$ cat src/rtl/rfsc_pkg.sv
// Shared types and field widths for the RFSC command issuer:
// the packed command triplet and the issuer state encoding.
package rfsc_pkg;

    localparam int PIN_W   = 3;
    localparam int CIN_W   = 4;
    localparam int SPIN_W  = 3;
    localparam int CMD_W   = PIN_W + CIN_W + SPIN_W;
    localparam int COUNT_W = 8;

    typedef struct packed {
        logic [PIN_W-1:0]  pin;
        logic [CIN_W-1:0]  cin;
        logic [SPIN_W-1:0] spin;
    } rfsc_cmd_t;

    typedef enum logic [2:0] {
        IDLE,
        SETUP,
        STROBE,
        WAIT_ACK,
        GAP
    } rfsc_issuer_state_e;

endpackage

$ cat src/rtl/rfsc_cmd_issuer_if.sv
// Host-side command channel of the issuer: a valid/ready push of one
// Pin/Cin/SPin triplet. The host is the master, the issuer the slave.
interface rfsc_cmd_issuer_if;
    import rfsc_pkg::*;

    logic              cmd_valid;
    logic              cmd_ready;
    logic [PIN_W-1:0]  cmd_pin;
    logic [CIN_W-1:0]  cmd_cin;
    logic [SPIN_W-1:0] cmd_spin;

    modport master (
        output cmd_valid,
        output cmd_pin,
        output cmd_cin,
        output cmd_spin,
        input  cmd_ready
    );

    modport slave (
        input  cmd_valid,
        input  cmd_pin,
        input  cmd_cin,
        input  cmd_spin,
        output cmd_ready
    );
endinterface

$ cat src/rtl/rfsc_cmd_fifo.sv
// Small first-word-fall-through FIFO of RFSC commands. Pushes while full
// and pops while empty are dropped; push and pop together keep the level.
module rfsc_cmd_fifo
    import rfsc_pkg::*;
#(
    parameter int DEPTH = 4
) (
    input  logic                   clk_i,
    input  logic                   rst_i,
    input  logic                   push_i,
    input  rfsc_cmd_t              data_i,
    input  logic                   pop_i,
    output rfsc_cmd_t              data_o,
    output logic                   full_o,
    output logic                   empty_o,
    output logic [$clog2(DEPTH):0] level_o
);
    localparam int PTR_W = $clog2(DEPTH);

    rfsc_cmd_t        mem_q [DEPTH];
    logic [PTR_W-1:0] wrPtr_q;
    logic [PTR_W-1:0] rdPtr_q;
    logic [PTR_W:0]   level_q;
    logic             doPush;
    logic             doPop;

    assign full_o  = (level_q == (PTR_W+1)'(DEPTH));
    assign empty_o = (level_q == '0);
    assign level_o = level_q;
    assign data_o  = mem_q[rdPtr_q];
    assign doPush  = push_i && !full_o;
    assign doPop   = pop_i && !empty_o;

    // Storage, pointers and occupancy; reset flushes the queue.
    always_ff @(posedge clk_i) begin
        if (rst_i) begin
            wrPtr_q <= '0;
            rdPtr_q <= '0;
            level_q <= '0;
        end else begin
            if (doPush) begin
                mem_q[wrPtr_q] <= data_i;
                wrPtr_q        <= wrPtr_q + 1'b1;
            end
            if (doPop) begin
                rdPtr_q <= rdPtr_q + 1'b1;
            end
            case ({doPush, doPop})
                2'b10:   level_q <= level_q + 1'b1;
                2'b01:   level_q <= level_q - 1'b1;
                default: level_q <= level_q;
            endcase
        end
    end
endmodule

$ cat src/rtl/rfsc_cmd_issuer.sv
// Command-issuing front end for RFSC_stateNew: queues host commands and
// presents them one at a time with a setup interval, a one-cycle Start/EN
// strobe, an acknowledge wait and an idle gap.
// Optional feature: define RFSC_CMD_TIMEOUT_EN to abandon a command after
// TIMEOUT_CYC cycles without acknowledge and raise the sticky timeout_err.
module rfsc_cmd_issuer
    import rfsc_pkg::*;
#(
    parameter int DEPTH       = 4,
    parameter int SETUP_CYC   = 1,
    parameter int GAP_CYC     = 2,
    parameter int TIMEOUT_CYC = 64
) (
    input  logic                   Clk,
    input  logic                   Reset,
    rfsc_cmd_issuer_if.slave       host,
    output logic                   Start,
    output logic                   EN,
    output logic [PIN_W-1:0]       Pin,
    output logic [CIN_W-1:0]       Cin,
    output logic [SPIN_W-1:0]      SPin,
    input  logic                   update,
    input  logic                   err_clr,
    output logic                   timeout_err,
    output logic                   busy,
    output logic [COUNT_W-1:0]     issued_count,
    output logic [$clog2(DEPTH):0] fifo_level
);
    localparam int CNT_W = 16;
    localparam logic [CNT_W-1:0] SETUP_LAST = CNT_W'(SETUP_CYC - 1);
    localparam logic [CNT_W-1:0] GAP_LAST   = CNT_W'(GAP_CYC - 1);
    localparam rfsc_issuer_state_e AFTER_CMD = (GAP_CYC == 0) ? IDLE : GAP;

    rfsc_issuer_state_e  state_q;
    logic [CNT_W-1:0]    cnt_q;
    rfsc_cmd_t           cmd_q;
    logic                start_q;
    logic [COUNT_W-1:0]  count_q;

    rfsc_cmd_t           hostCmd;
    rfsc_cmd_t           fifoHead;
    logic                fifoFull;
    logic                fifoEmpty;
    logic                popReq;
    logic                timedOut;

    assign hostCmd = '{pin: host.cmd_pin, cin: host.cmd_cin, spin: host.cmd_spin};
    assign popReq  = (state_q == IDLE) && !fifoEmpty;

    rfsc_cmd_fifo #(.DEPTH(DEPTH)) u_fifo (
        .clk_i   (Clk),
        .rst_i   (Reset),
        .push_i  (host.cmd_valid),
        .data_i  (hostCmd),
        .pop_i   (popReq),
        .data_o  (fifoHead),
        .full_o  (fifoFull),
        .empty_o (fifoEmpty),
        .level_o (fifo_level)
    );

`ifdef RFSC_CMD_TIMEOUT_EN
    localparam logic [CNT_W-1:0] TIMEOUT_LAST = CNT_W'(TIMEOUT_CYC - 1);

    logic timeoutErr_q;

    assign timedOut    = (cnt_q == TIMEOUT_LAST);
    assign timeout_err = timeoutErr_q;

    // Sticky timeout flag; a new timeout beats a clear in the same cycle.
    always_ff @(posedge Clk) begin
        if (Reset) begin
            timeoutErr_q <= 1'b0;
        end else if ((state_q == WAIT_ACK) && !update && timedOut) begin
            timeoutErr_q <= 1'b1;
        end else if (err_clr) begin
            timeoutErr_q <= 1'b0;
        end
    end
`else
    logic        unusedErrClr;
    logic [31:0] unusedTimeoutCyc;

    assign timedOut         = 1'b0;
    assign timeout_err      = 1'b0;
    assign unusedErrClr     = err_clr;
    assign unusedTimeoutCyc = TIMEOUT_CYC;
`endif

    // Issue sequencer: pop, hold setup, strobe once, await ack, then idle gap.
    always_ff @(posedge Clk) begin
        if (Reset) begin
            state_q <= IDLE;
            cnt_q   <= '0;
            cmd_q   <= '0;
            start_q <= 1'b0;
            count_q <= '0;
        end else begin
            start_q <= 1'b0;
            case (state_q)
                IDLE: begin
                    if (!fifoEmpty) begin
                        cmd_q   <= fifoHead;
                        cnt_q   <= '0;
                        state_q <= SETUP;
                    end
                end
                SETUP: begin
                    if (cnt_q == SETUP_LAST) begin
                        cnt_q   <= '0;
                        start_q <= 1'b1;
                        state_q <= STROBE;
                    end else begin
                        cnt_q <= cnt_q + 1'b1;
                    end
                end
                STROBE: begin
                    cnt_q <= '0;
                    if (update) begin
                        count_q <= count_q + 1'b1;
                        state_q <= AFTER_CMD;
                    end else begin
                        state_q <= WAIT_ACK;
                    end
                end
                WAIT_ACK: begin
                    if (update) begin
                        count_q <= count_q + 1'b1;
                        cnt_q   <= '0;
                        state_q <= AFTER_CMD;
                    end else if (timedOut) begin
                        cnt_q   <= '0;
                        state_q <= AFTER_CMD;
                    end else begin
                        cnt_q <= cnt_q + 1'b1;
                    end
                end
                GAP: begin
                    if (cnt_q == GAP_LAST) begin
                        cnt_q   <= '0;
                        state_q <= IDLE;
                    end else begin
                        cnt_q <= cnt_q + 1'b1;
                    end
                end
                default: begin
                    cnt_q   <= '0;
                    state_q <= IDLE;
                end
            endcase
        end
    end

    assign host.cmd_ready = !fifoFull;
    assign busy           = (state_q != IDLE) || !fifoEmpty;
    assign Start          = start_q;
    assign EN             = start_q;
    assign Pin            = cmd_q.pin;
    assign Cin            = cmd_q.cin;
    assign SPin           = cmd_q.spin;
    assign issued_count   = count_q;
endmodule

$ cat src/flat_wrapper.sv
// flat-port wrapper written by rule: the top's interface ports become plain ports
module rfsc_cmd_issuer_flat import rfsc_pkg::*;
#(
    parameter int DEPTH       = 4,
    parameter int SETUP_CYC   = 1,
    parameter int GAP_CYC     = 2,
    parameter int TIMEOUT_CYC = 64
)
  (Clk, Reset, Start, EN, Pin, Cin, SPin, update, err_clr, timeout_err, busy, issued_count, fifo_level, host_cmd_valid, host_cmd_pin, host_cmd_cin, host_cmd_spin, host_cmd_ready);
  rfsc_cmd_issuer_if host_i ();
  input  logic Clk;
  input  logic Reset;
  output logic Start;
  output logic EN;
  output logic [PIN_W-1:0] Pin;
  output logic [CIN_W-1:0] Cin;
  output logic [SPIN_W-1:0] SPin;
  input  logic update;
  input  logic err_clr;
  output logic timeout_err;
  output logic busy;
  output logic [COUNT_W-1:0] issued_count;
  output logic [$clog2(DEPTH):0] fifo_level;
  input wire logic [$bits(host_i.cmd_valid)-1:0] host_cmd_valid;
  input wire logic [$bits(host_i.cmd_pin)-1:0] host_cmd_pin;
  input wire logic [$bits(host_i.cmd_cin)-1:0] host_cmd_cin;
  input wire logic [$bits(host_i.cmd_spin)-1:0] host_cmd_spin;
  output wire logic [$bits(host_i.cmd_ready)-1:0] host_cmd_ready;
  assign host_i.cmd_valid = host_cmd_valid;
  assign host_i.cmd_pin = host_cmd_pin;
  assign host_i.cmd_cin = host_cmd_cin;
  assign host_i.cmd_spin = host_cmd_spin;
  assign host_cmd_ready = host_i.cmd_ready;
  rfsc_cmd_issuer #(.DEPTH(DEPTH), .SETUP_CYC(SETUP_CYC), .GAP_CYC(GAP_CYC), .TIMEOUT_CYC(TIMEOUT_CYC)) u_core (.Clk(Clk), .Reset(Reset), .host(host_i), .Start(Start), .EN(EN), .Pin(Pin), .Cin(Cin), .SPin(SPin), .update(update), .err_clr(err_clr), .timeout_err(timeout_err), .busy(busy), .issued_count(issued_count), .fifo_level(fifo_level));
endmodule
$ cat config.mk
export PLATFORM = ihp-sg13g2
export DESIGN_NAME = rfsc_cmd_issuer_flat
export DESIGN_NICKNAME = d
export VERILOG_FILES = /design/src/rtl/rfsc_pkg.sv /design/src/rtl/rfsc_cmd_issuer_if.sv /design/src/rtl/rfsc_cmd_fifo.sv /design/src/rtl/rfsc_cmd_issuer.sv /design/src/flat_wrapper.sv
export SDC_FILE = /design/constraint.sdc
export NUM_CORES = 1
export LEC_CHECK = 0
export ABC_AREA = 0
export CORE_MARGIN = 24
export CORE_UTILIZATION = 60
export CTS_CLUSTER_SIZE = 4
export DETAILED_ROUTE_END_ITERATION = 10
export DONT_BUFFER_PORTS = 1
export PLACE_DENSITY_LB_ADDON = 0.3
export SLEW_MARGIN = 10
export SYNTH_ARGS = -nofsm -noshare
export SYNTH_HDL_FRONTEND = slang
export SYNTH_SLANG_ARGS = --single-unit
$ cat constraint.sdc
create_clock -name Clk -period 2.1 [get_ports Clk]
set_input_delay 0.315 -clock Clk [delete_from_list [all_inputs] [get_ports Clk]]
set_output_delay 0.315 -clock Clk [all_outputs]
set_load 0.05 [all_outputs]
# [Word-level counts from Yosys, hierarchy flattened]
# Memories as Yosys holds them, arrays and structs flattened. A register that Yosys moved wholly into a read port is not among the register bits.
# Cells that the tools add are included.
# Widths: inputs -> output; s select.
[classes] mux=16 n_bitwise=2 reduce_logical=16 add_sub_neg=6 n_eq_ne=12
[op_table] operator="$mux 16" count=4
[op_table] operator="$pmux 16 s4" count=1
[op_table] operator="$add 16x1->16 const B" count=1
[op_table] operator="$eq 16x1->1 const B" count=1
[op_table] operator="$logic_not 16->1" count=1
[op_table] operator="$mux 3" count=5
[op_table] operator="$pmux 3 s5" count=1
[op_table] operator="$add 8x1->8 const B" count=1
[op_table] operator="$eq 3x2->1 const B" count=2
[op_table] operator="$eq 3x3->1 const B" count=2
[op_table] operator="$logic_not 3->1" count=2
[op_table] operator="$pmux 3 s2" count=1
[op_table] operator="$add 2x1->2 const B" count=2
[op_table] operator="$mux 1" count=4
[op_table] operator="$ne 2x1->1 const B" count=2
[op_table] operator="$ne 2x2->1 const B" count=2
[op_table] operator="$reduce_and 2->1" count=2
[op_table] operator="$reduce_and 4->1" count=1
[op_table] operator="$reduce_or 2->1" count=2
[op_table] operator="$add 3x1->3 const B" count=1
[op_table] operator="$eq 3x1->1 const B" count=1
[op_table] operator="$logic_and 1x1->1" count=3
[op_table] operator="$reduce_bool 3->1" count=1
[op_table] operator="$sub 3x1->3 const B" count=1
[op_table] operator="6 further kinds" count=8
[word_totals] n_memories=1 inputBits=15 reg_bits=35 out_inout_bits=26 mem_bits_rw=40 elab_cells=60
[mem_list] name="u_core.u_fifo.mem_q" depth=4 width=10 read_ports=1 rd_clocked_by_memory_dff=1 wr=1 line_no="rfsc_cmd_fifo.sv:20" source="rfsc_cmd_t mem_q [DEPTH];"

# [Depth between registers and ports, before layout]
# Gate-level depths: netlist of the first run.
[logic_depth] depth_word=6 ltp_mapped=7 ltp_nobuf=5

# [Cells and area by module]
# Synthesis of the first run repeated with hierarchy kept, for this count alone.
[unflattened] cells_unflattened=386 hier_area_um2=7805.5
[by_module_without_submodules] module="rfsc_cmd_fifo" cells_each=153 area_each_um2=4060.6 seq_area_each_um2=2400.5 n_inst=1
[by_module_without_submodules] module="rfsc_cmd_issuer" cells_each=233 area_each_um2=3744.9 seq_area_each_um2=1861.6 n_inst=1

# [Worst setup path after synthesis of the first run]
# Ideal clock, no wire load.
[synth_timing] path_kind="reg-to-reg" start="register u_core.u_fifo.level_q[0], in the netlist u_core.u_fifo.level_o[0]" end="register u_core.cnt_q[11]" setup_slack_ns=0.712 arrival_ns=1.266 n_path_buf=1 period_less_slack_ns=1.388 required_ns=1.978 stages_incl_launch_ff=7 setup_time_ns=0.122 path_cell_list="dfrbpq_1 nor3_2 nand2_1 nand3_1 nand2b_2 buf_2 nor2_1"
[synth_via] elab_chain_len=2
[synth_lines] element="start: declaration" line_no="rfsc_cmd_fifo.sv:23" source="logic [PTR_W:0] level_q;"
[synth_lines] element="start signal: assignment" line_no="rfsc_cmd_fifo.sv:49" source="2'b10: level_q <= level_q + 1'b1;"
[synth_lines] element="start signal: assignment" line_no="rfsc_cmd_fifo.sv:50" source="2'b01: level_q <= level_q - 1'b1;"
[synth_lines] element="start signal: assignment" line_no="rfsc_cmd_fifo.sv:51" source="default: level_q <= level_q;"
[synth_lines] element="$logic_not 3->1" line_no="rfsc_cmd_fifo.sv:28" source="assign empty_o = (level_q == '0);"
[synth_lines] element="$ne 2x2->1 (no line)"
[synth_lines] element="end signal: assignment" line_no="rfsc_cmd_issuer.sv:114" source="cnt_q <= cnt_q + 1'b1;"
[synth_lines] element="end signal: assignment" line_no="rfsc_cmd_issuer.sv:135" source="cnt_q <= cnt_q + 1'b1;"
[synth_lines] element="end signal: assignment" line_no="rfsc_cmd_issuer.sv:143" source="cnt_q <= cnt_q + 1'b1;"
[synth_lines] element="end: declaration" line_no="rfsc_cmd_issuer.sv:35" source="logic [CNT_W-1:0] cnt_q;"
# No other way between the ends.
# A chain may end at the register's enable or synchronous reset.

# [Worst setup path in the final report of the first run]
[layout_timing] start="register u_core.u_fifo.level_q[0], in the netlist u_core.u_fifo.level_o[0]" end="output busy"
[layout_via] elab_chain_len=3
[layout_lines] element="$logic_not 3->1" line_no="rfsc_cmd_fifo.sv:28"
[layout_lines] element="$logic_not 1->1" line_no="rfsc_cmd_issuer.sv:155" source="assign busy = (state_q != IDLE) || !fifoEmpty;"
[layout_lines] element="$logic_or 1x1->1" line_no="rfsc_cmd_issuer.sv:155"
[layout_lines] element="end: declaration" line_no="flat_wrapper.sv:21" source="output logic busy;"
# No other way between the ends.

==> results of run 1 <==
## critical path: stages, from the launching register on
cell and delay [ps]:
dfrbpq_1 180, buf_1 250, nor3_2 260, nand2_1 130, buf_1 220
## cells in the mapped netlist (all sizes together) (2+ instances only)
cell    count  area share
dfrbpq     85        0.58
mux2       41        0.10
nor2       36       0.037
nand2      34       0.034
a21oi      18       0.023
buf        18       0.020
xor2       14       0.028
xnor2      13       0.026
nand3      11       0.014
mux4       10       0.053
inv         9      0.0068
nor4        9       0.014
nor3        7       0.011
nand4       6      0.0091
a21o        5      0.0088
and2        3      0.0038
and4        3      0.0063
nand2b      3      0.0045
o21ai       3      0.0038
a221oi      2      0.0040
## placed cells by master, fill, tap and decap left out, types with 3 or more instances in the layout
master	count
a21oi_1	17
tiehi	85
nand2_1	34
buf_1	17
and2_1	3
nor4_1	9
mux2_1	41
nand4_1	6
dfrbpq_1	85
nor2_1	35
o21ai_1	3
a21o_1	5
nand3_1	11
buf_8	16
mux4_1	10
xor2_1	14
nor3_1	5
xnor2_1	13
inv_1	20
## report_power, final
part           internal, mW  switching (mW)
clock network         0.590           0.407
logic                 0.421           0.426
registers              2.66           0.298
total                  3.67            1.13
## cell families (layout without fill, tap and decap cells)
logic type             count (synthesis)  count (layout)
flip-flops                            85              85
multiplexers                          51              51
other                                  2              86
AND/OR/NAND/NOR                      118             118
buffers and inverters                 27              55
XOR/XNOR                              27              27
AO/OA/AOI/OAI                         28              28
## final cells by class
| class | count | area, um^2 |
|---|---|---|
| Tie cell | 86 | 624 |
| Sequential cell | 85 | 4160 |
| Multi-Input combinational cell | 224 | 2830 |
| Clock buffer | 17 | 392 |
| Clock inverter | 11 | 59.9 |
| Timing Repair Buffer | 18 | 138 |
| Inverter | 9 | 49.0 |
| Fill cell | 500 | 3320 |
## layer usage
layer	global-route usage	up-vias	wire length, um
Metal1	-	1386	-
Metal2	0.179	1093	6510
Metal3	0.0902	50	4320
Metal4	0	0	226
Metal5	0	-	0
## path summary, 6_finish.rpt
path         slack [ps]                         to  cells past startpoint                 startpoint
max                 410                       busy                      4   u_core.u_fifo.level_o[0]
min                  30              u_core.Cin[0]                      1                      Reset
max reg2reg         600   u_core.u_fifo.rdPtr_q[1]                      7   u_core.u_fifo.level_o[0]
min reg2reg         320  u_core.u_fifo.mem_q[2][9]                      1  u_core.u_fifo.mem_q[2][9]
## flip-flops by register name, summed over array words and instances, names as in the netlist
name,cells
u_core.u_fifo.level_o,3
u_core.SPin,3
u_core.EN,1
u_core.Cin,4
u_core.issued_count,8
u_core.u_fifo.rdPtr_q,2
u_core.u_fifo.mem_q,40
u_core.u_fifo.wrPtr_q,2
u_core.Pin,3
u_core.state_q,3
u_core.cnt_q,16
==> metrics.txt, run 1 <==
Clk Latency, worst-skew pair=340 ps; Setup Fix Bufs, Post-CTS=0; dpl cell area=7810 um^2; Final Util=0.713; synthesized cell area=7210 um^2; fmax=0.590 GHz; routed vias=2,529; Compound-Gate Fraction of Synth Area=0.0400; post-layout min period=1690 ps; CTS tree=done; Post-CTS Hold Buffers=0; IO Count=41; Cells after Synth=338; max-fanout violation count=1; Antenna Cells=0; total power=4.80 mW; Synth Register Bits=85; Clock transition at path regs=40 ps; CP Max Fanout=7; post-synthesis simple-gate area fraction=0.143; drt first-iter violations=170; Final Hold Fails=0; Die Area=24,800 um^2; Initial Utilization=0.622; VDD IR-drop max=7.72 mV; DRC=0; Well Taps=0; CTS buffer count=17; main combinational cell family by area after synthesis=multiplexers; layout cell share with drive strength beyond 1=0.0533; # port buffers=0; Min-Delay Path Class=input port to flip-flop; outcome=finished with violations; Power Dens Cells=581 nW/um^2; RSZ-0062 raised after global routing=no; vias in the first global route=2,625; post-synthesis mux area share=0.156; grt ovf=0; vias per inst=5.62; Synth Area per Inst=21.3 um^2; crit path capture type=output pin; synth warn=1; dpl cells=422; Pins Over Slew Limit=0; Rel. slew slack=0.834; WL final=11.1 mm; row count=28; DRT Pass-1 Iters=4; worst slew pin tran=416 ps; clk root buf=buf_4; nets@finish=456; first-pass GRT wire length=17.5 mm; violated checks=fanout limit; post-cts resize count=0; cell area after layout=8260 um^2; XOR/XNOR Fraction of Synth Area=0.0544; final setup skew=7.61 ps; Sum Neg Setup Slack=0 ps; Die Width=158 um; register area share after synthesis=0.578; Routed Antenna Nets=0; CTS H-tree lvls=4; max-cap violation count=0; PnR worst setup slack=406 ps; final setup violation count=0; Layout Cells excl Fill=450; Total Routing Usage GR=0.0647; RD Place Congestion=0.471; Critical Path Start Type=flip-flop; Req. time, crit path=1780 ps; maximum clock path buffer count=2; maximum number of pins on one net before global-route repair=36; hold_ws=28.5 ps; Die Height=158 um; antenna violations before repair=0; area of the core=11,600 um^2; clock net sink count=85; Critical Path AT=1380 ps; DR WL/cell=24.6 um; Setup CP Type=flip-flop to output pin; hpwl dp=8.34 mm; ys flop type=dfrbpq_1; period utilisation layout=0.807; count of cell types in the netlist=34; Area Growth Syn to Fin=14.6%; Leakage=255 nW; Setup WS pre-CTS=607 ps
Note: power is estimated with default switching activity, not from simulation.
==> inputs of run 2 (changes only) <==
--- a/config.mk
+++ b/config.mk
@@ -5,9 +5,9 @@
 export SDC_FILE = /design/constraint.sdc
 export NUM_CORES = 1
 export LEC_CHECK = 0
-export ABC_AREA = 0
+export ABC_AREA = 1
 export CORE_MARGIN = 24
-export CORE_UTILIZATION = 60
+export CORE_UTILIZATION = 55
 export CTS_CLUSTER_SIZE = 4
 export DETAILED_ROUTE_END_ITERATION = 10
 export DONT_BUFFER_PORTS = 1
==> constraint.sdc (replaced) <==
create_clock -name Clk -period 1.4 [get_ports Clk]
set_input_delay 0.21 -clock Clk [delete_from_list [all_inputs] [get_ports Clk]]
set_output_delay 0.21 -clock Clk [all_outputs]
set_load 0.05 [all_outputs]
==> run 2 against run 1 <==
Compared with the run above: the run still ends with fanout limit unresolved; non-clock buffer count up 40; synthesized cell count up 34%; power up 51%; utilization down 2.4 points; flip-flop and latch count unchanged; combinational power up 64%; worst setup slack worse by 350 ps; worst hold slack better by 11 ps; critical path depth up 7; wire length up 7.9%; critical endpoint is now u_core.cnt_q[14]; largest cell class unchanged.
==> metrics.txt, run 2 <==
VDD IR-drop max=11.0 mV; grt ovf=0; nets@finish=607; clk root buf=buf_4; most frequent cells in the layout=tiehi, dfrbpq_1, nand2_1, inv_1, o21ai_1; Die Height=163 um; synth top area cells=dfrbpq_1, o21ai_1, nand2_1, inv_1, a21oi_1; Clock power frac=0.209; Total Routing Usage GR=0.0632; Setup CP Type=flip-flop to flip-flop; DR WL/cell=19.8 um; routed vias=3,233; maximum number of pins on one net before global-route repair=17; Well Taps=0; Leakage=287 nW; Cells after Synth=454; worst slew pin tran=419 ps; Pins Over Slew Limit=0; CP max-delay cell=nor4_2; Clk Latency, worst-skew pair=340 ps; Synth top cells by count=dfrbpq_1, nand2_1, o21ai_1, inv_1, nor2_1; outcome=finished with violations; row count=29; period utilisation layout=0.961; hpwl dp=9.07 mm; Flop pwr share=0.599; clock net sink count=85; violated checks=fanout limit; final setup violation count=0; antenna violations before repair=0; dpl cell area=8070 um^2; post-layout min period=1350 ps; area of the core=12,600 um^2; DRC=0; ys flop type=dfrbpq_1; Synth Register Bits=85; Min-Delay Path Class=input port to flip-flop; DRT Pass-1 Iters=4; CTS buffer count=17; Area Growth Syn to Fin=19.4%; IO Count=41; Sum Neg Setup Slack=0 ps; worst path bufs/invs=2; CTS H-tree lvls=4; count of cell types in the netlist=26; Antenna Cells=0; WL final=11.9 mm; crit path capture type=flip-flop; vias in the first global route=3,258; fillers=597; # port buffers=0; Initial Utilization=0.578; RSZ-0062 raised after global routing=yes; cell area after layout=8670 um^2; max-fanout violation count=1; synth warn=1; crit-path max cell delay=210 ps; critical path cell sequence=nand2_2 -> nor3_2 -> nand3_1 -> nor3_2 -> nand3_1 -> buf_1 -> nor4_2 -> inv_2 -> nor2b_2 -> nor2_1 -> nor2_2; first-pass GRT wire length=19.3 mm; maximum clock path buffer count=2; Synth Area per Inst=16.0 um^2; vias per inst=5.38; Req. time, crit path=1620 ps; total power=7.23 mW; Critical Path AT=1560 ps; Rel. slew slack=0.833; layout cell share with drive strength beyond 1=0.0882; drt first-iter violations=125; Die Area=26,500 um^2; CP Max Fanout=4; Routed Antenna Nets=0; count leader, synth=dfrbpq_1; Critical Path Start Type=flip-flop; final setup skew=5.89 ps; combinational group share of total power=0.192; largest area contributor in the netlist=dfrbpq_1; max-cap violation count=0; RD Place Congestion=0.494; Synth top area share=0.573; register area share after synthesis=0.573; CTS tree=done; NetSw=1.84 mW; Die Width=163 um; Top reg by flops=u_core.u_fifo.mem_q; fmax=0.743 GHz; Clock transition at path regs=30 ps; CP delay by family, top=simple AND/OR/NAND/NOR gates; Switching Share=0.254; Final Hold Fails=0; synthesized cell area=7260 um^2; max reg flops=40; Int Pwr=5.39 mW; Power Dens Cells=834 nW/um^2; commonest non-fill, non-tap cell in the layout=tiehi
==> run 2: cell types whose count changed in the layout (fill, tap and decap cells not counted), moves of 24 or more <==
cell	previous run	this run
nor3_1	5	29
mux2_1	41	11
o21ai_1	3	56
inv_1	20	62
buf_1	17	50
nand2_1	34	63
==> run 2: cell families (layout without fill, tap and decap cells) <==
logic type,count (synthesis),in the layout,synth area share
compound gates,98,98,0.126
buf+inv,80,143,0.0667
flops,85,85,0.573
mux,11,11,0.0275
other cells,2,86,0.00200
simple gates,178,178,0.205
==> run 2: per-layer routing <==
metal | up-vias | wire length [um] | GRT usage
Metal1 | 1760 | - | -
Metal2 | 1391 | 6490 | 0.161
Metal3 | 82 | 5030 | 0.0978
Metal4 | 0 | 406 | 0.00103
Metal5 | - | 0 | 0
==> run 2: timing repair <==
item / CTS / global route
hold buffers: 2 / 1
endpoints found under the hold margin: 14 / 1
setup buffers: 0 / 6
gates resized for setup: 0 / 14
setup endpoints to repair: 0 / 36
==> run 2: worst paths after layout <==
path / startpoint / to / slack (ps) / depth (start not counted)
min reg2reg: u_core.u_fifo.mem_q[3][1] / u_core.u_fifo.mem_q[3][1] / 290 / 2
min: host_cmd_pin[1] / u_core.u_fifo.mem_q[2][8] / 40 / 2
max reg2reg: u_core.cnt_q[1] / u_core.cnt_q[14] / 50 / 11
max: u_core.cnt_q[1] / u_core.cnt_q[14] / 50 / 11
==> run 2: final cells by class <==
type                            instances  area (um^2)  share of cell area
Clock buffer                           17          392              0.0452
Timing Repair Buffer                   58          463              0.0534
Inverter                               57          321              0.0370
Multi-Input combinational cell        287         2630               0.304
Clock inverter                         11         59.9             0.00691
Tie cell                               86          624              0.0720
Sequential cell                        85         4180               0.482
==> run 2: power by group through the flow <==
stage	logic [mW]	registers, mW	clock network [mW]
floorplan	1.01	4.33	0
global placement	1.32	4.35	0
detailed placement	1.36	4.37	0
CTS	1.38	4.34	1.54
global route	1.58	4.38	1.63
finish	1.39	4.33	1.51
==> run 2: stage by stage <==
step	setup slack [ps]	utilization	std cells	hold WS (ps)
6_report	54.8	0.690	601	39.6
5_1_grt	-86.0	0.690	601	26.5
4_1_cts	6.57	0.680	592	7.06
3_5_place_dp	27.2	0.642	562	277
3_3_place_gp	74.6	0.642	562	275
2_1_floorplan	-10.7	-	538	266
==> run 2: worst register-to-register path, stage by stage (launching register included) <==
cell and delay [ps]:
dfrbpq_2 200, nand2_2 70, nor3_2 110, nand3_1 130
nor3_2 100, nand3_1 110, buf_1 100, nor4_2 210
inv_2 60, nor2b_2 60, nor2_1 40, nor2_2 50
==> inputs of run 3 (changes only) <==
--- a/config.mk
+++ b/config.mk
@@ -6,11 +6,11 @@
 export NUM_CORES = 1
 export LEC_CHECK = 0
 export ABC_AREA = 1
+export BUFFER_PORTS_ARGS = -buffer_cell sg13g2_buf_4
 export CORE_MARGIN = 24
-export CORE_UTILIZATION = 55
+export CORE_UTILIZATION = 53
 export CTS_CLUSTER_SIZE = 4
 export DETAILED_ROUTE_END_ITERATION = 10
-export DONT_BUFFER_PORTS = 1
 export PLACE_DENSITY_LB_ADDON = 0.3
 export SLEW_MARGIN = 10
 export SYNTH_ARGS = -nofsm -noshare
==> run 3 against run 2 <==
Compared with the run above: highest routed layer unchanged; power rose by 3.9%; clock power increased by 3%; the run still ends with fanout limit unresolved; clock skew down 0.82 ps; non-clock buffer count grew 36; sequential power fell by 3%; die area up 2.7%; register-to-register slack is essentially flat; largest cell class unchanged; worst setup slack improved by 5.1 ps; global-route usage increased by 0.11 points.
==> metrics.txt, run 3 (synthesized netlist as in run 2, its figures left out) <==
Top reg by flops=u_core.u_fifo.mem_q; layout cell share with drive strength beyond 1=0.151; maximum clock path buffer count=2; period utilisation layout=0.957; routed vias=3,394; max reg flops=40; critical path cell sequence=nand2_2 -> nor3_2 -> nand3_1 -> nor3_2 -> nand3_1 -> nor4_2 -> inv_2 -> nor2b_2 -> nor2_1 -> nor2_2; Die Width=165 um; vias in the first global route=3,334; clk root buf=buf_4; VDD IR-drop max=8.84 mV; final setup skew=5.07 ps; maximum number of pins on one net before global-route repair=17; CTS tree=done; DRT Pass-1 Iters=4; most frequent cells in the layout=tiehi, dfrbpq_1, nand2_1, inv_1, buf_1; fillers=659; RSZ-0062 raised after global routing=yes; hpwl dp=9.38 mm; grt ovf=0; drt first-iter violations=193; Rel. slew slack=0.877; Layout Cells excl Fill=641; clock net sink count=85; CTS H-tree lvls=4; Setup CP Type=flip-flop to flip-flop; crit path capture type=flip-flop; IO Count=41; first-pass GRT wire length=20.0 mm; antenna violations before repair=0; Total Routing Usage GR=0.0643; FF+latch area=4180 um^2; Antenna Cells=0; total power=7.51 mW; DR WL/cell=19.4 um; Final Hold Fails=0; final setup violation count=0; dpl cells=593; # port buffers=38; WL final=12.5 mm; Power Dens Cells=814 nW/um^2; DRC=0; CP Max Fanout=4; Min-Delay Path Class=input port to flip-flop; Routed Antenna Nets=0; max-fanout violation count=1; CP max-delay cell=dfrbpq_2; Leakage=298 nW; post-layout min period=1340 ps; Clock transition at path regs=40 ps; violated checks=fanout limit; commonest non-fill, non-tap cell in the layout=tiehi; crit-path max cell delay=200 ps; Post-CTS Hold Buffers=0; Die Area=27,200 um^2; row count=30; area of the core=13,200 um^2; nets@finish=643; worst slew pin tran=309 ps; RD Place Congestion=0.463; vias per inst=5.29; Well Taps=0; Critical Path AT=1570 ps; Area Growth Syn to Fin=27.1%; Pins Over Slew Limit=0; fmax=0.746 GHz; outcome=finished with violations; max-cap violation count=0; Critical Path Start Type=flip-flop; Initial Utilization=0.549; multi-input logic area=2650 um^2; Clk Latency, worst-skew pair=340 ps; CTS buffer count=17; Die Height=165 um; Req. time, crit path=1630 ps
[run 3: cell count changes in the layout (fill, tap and decap cells not counted), sizes merged]
cell	before	now
buf	72	115
dlygate4sd3	3	0
[run 3: final cells by class]
type	instances	share of cell area
clock buffers	21	0.0456
inverters	57	0.0352
tie cells	86	0.0676
multi-input cells	287	0.287
clock inverters	11	0.00648
flip-flops and latches	85	0.453
repair buffers	94	0.106
[run 3: routing by layer]
metal | vias to the layer above | share of wire | routed length, um | track usage
Metal1 | 1832 | - | - | -
Metal3 | 54 | 0.42 | 5180 | 0.0934
Metal4 | 0 | 0.022 | 270 | 0
Metal2 | 1508 | 0.56 | 7010 | 0.173
Metal5 | - | 0 | 0 | 0
[run 3: power by group]
| part | switching (mW) | internal [mW] |
|---|---|---|
| clock | 0.646 | 0.918 |
| combinational | 1.07 | 0.699 |
| sequential | 0.207 | 3.98 |
| total | 1.92 | 5.59 |
[run 3: final timing paths]
path | cells past startpoint | start | slack [ps] | end
setup / recovery | 10 | u_core.cnt_q[1] | 60 | u_core.cnt_q[14]
hold / removal | 2 | Reset | 30 | u_core.u_fifo.wrPtr_q[0]
setup reg to reg | 10 | u_core.cnt_q[1] | 60 | u_core.cnt_q[14]
hold reg to reg | 2 | u_core.u_fifo.mem_q[3][0] | 290 | u_core.u_fifo.mem_q[3][0]
[run 3: critical path, delay by kind of cell, from the launching register on]
kind / cells / cell delay, ps
DFF: 1 / 200
buffers and inverters: 1 / 60
and+or+nand+nor: 9 / 960
[run 3: timing repair]
action | in CTS | in global routing
pin swaps | 0 | 12
gates resized for setup | 1 | 21
setup buffers | 0 | 16
cloned | 0 | 0
endpoints found under the setup margin | 4 | 27
[run 3: through the flow]
stage	setup TNS (ps)	hold WS [ps]	cell area, um^2	utilization	setup WS [ps]
2_1_floorplan	-17.9	266	7890	-	-10.7
3_3_place_gp	0	276	8570	0.648	35.6
3_5_place_dp	-158	280	8570	0.648	-69.7
4_1_cts	0	24.9	9060	0.685	22.2
5_1_grt	-222	12.3	9230	0.698	-84.2
6_report	0	34.9	9230	0.698	59.9
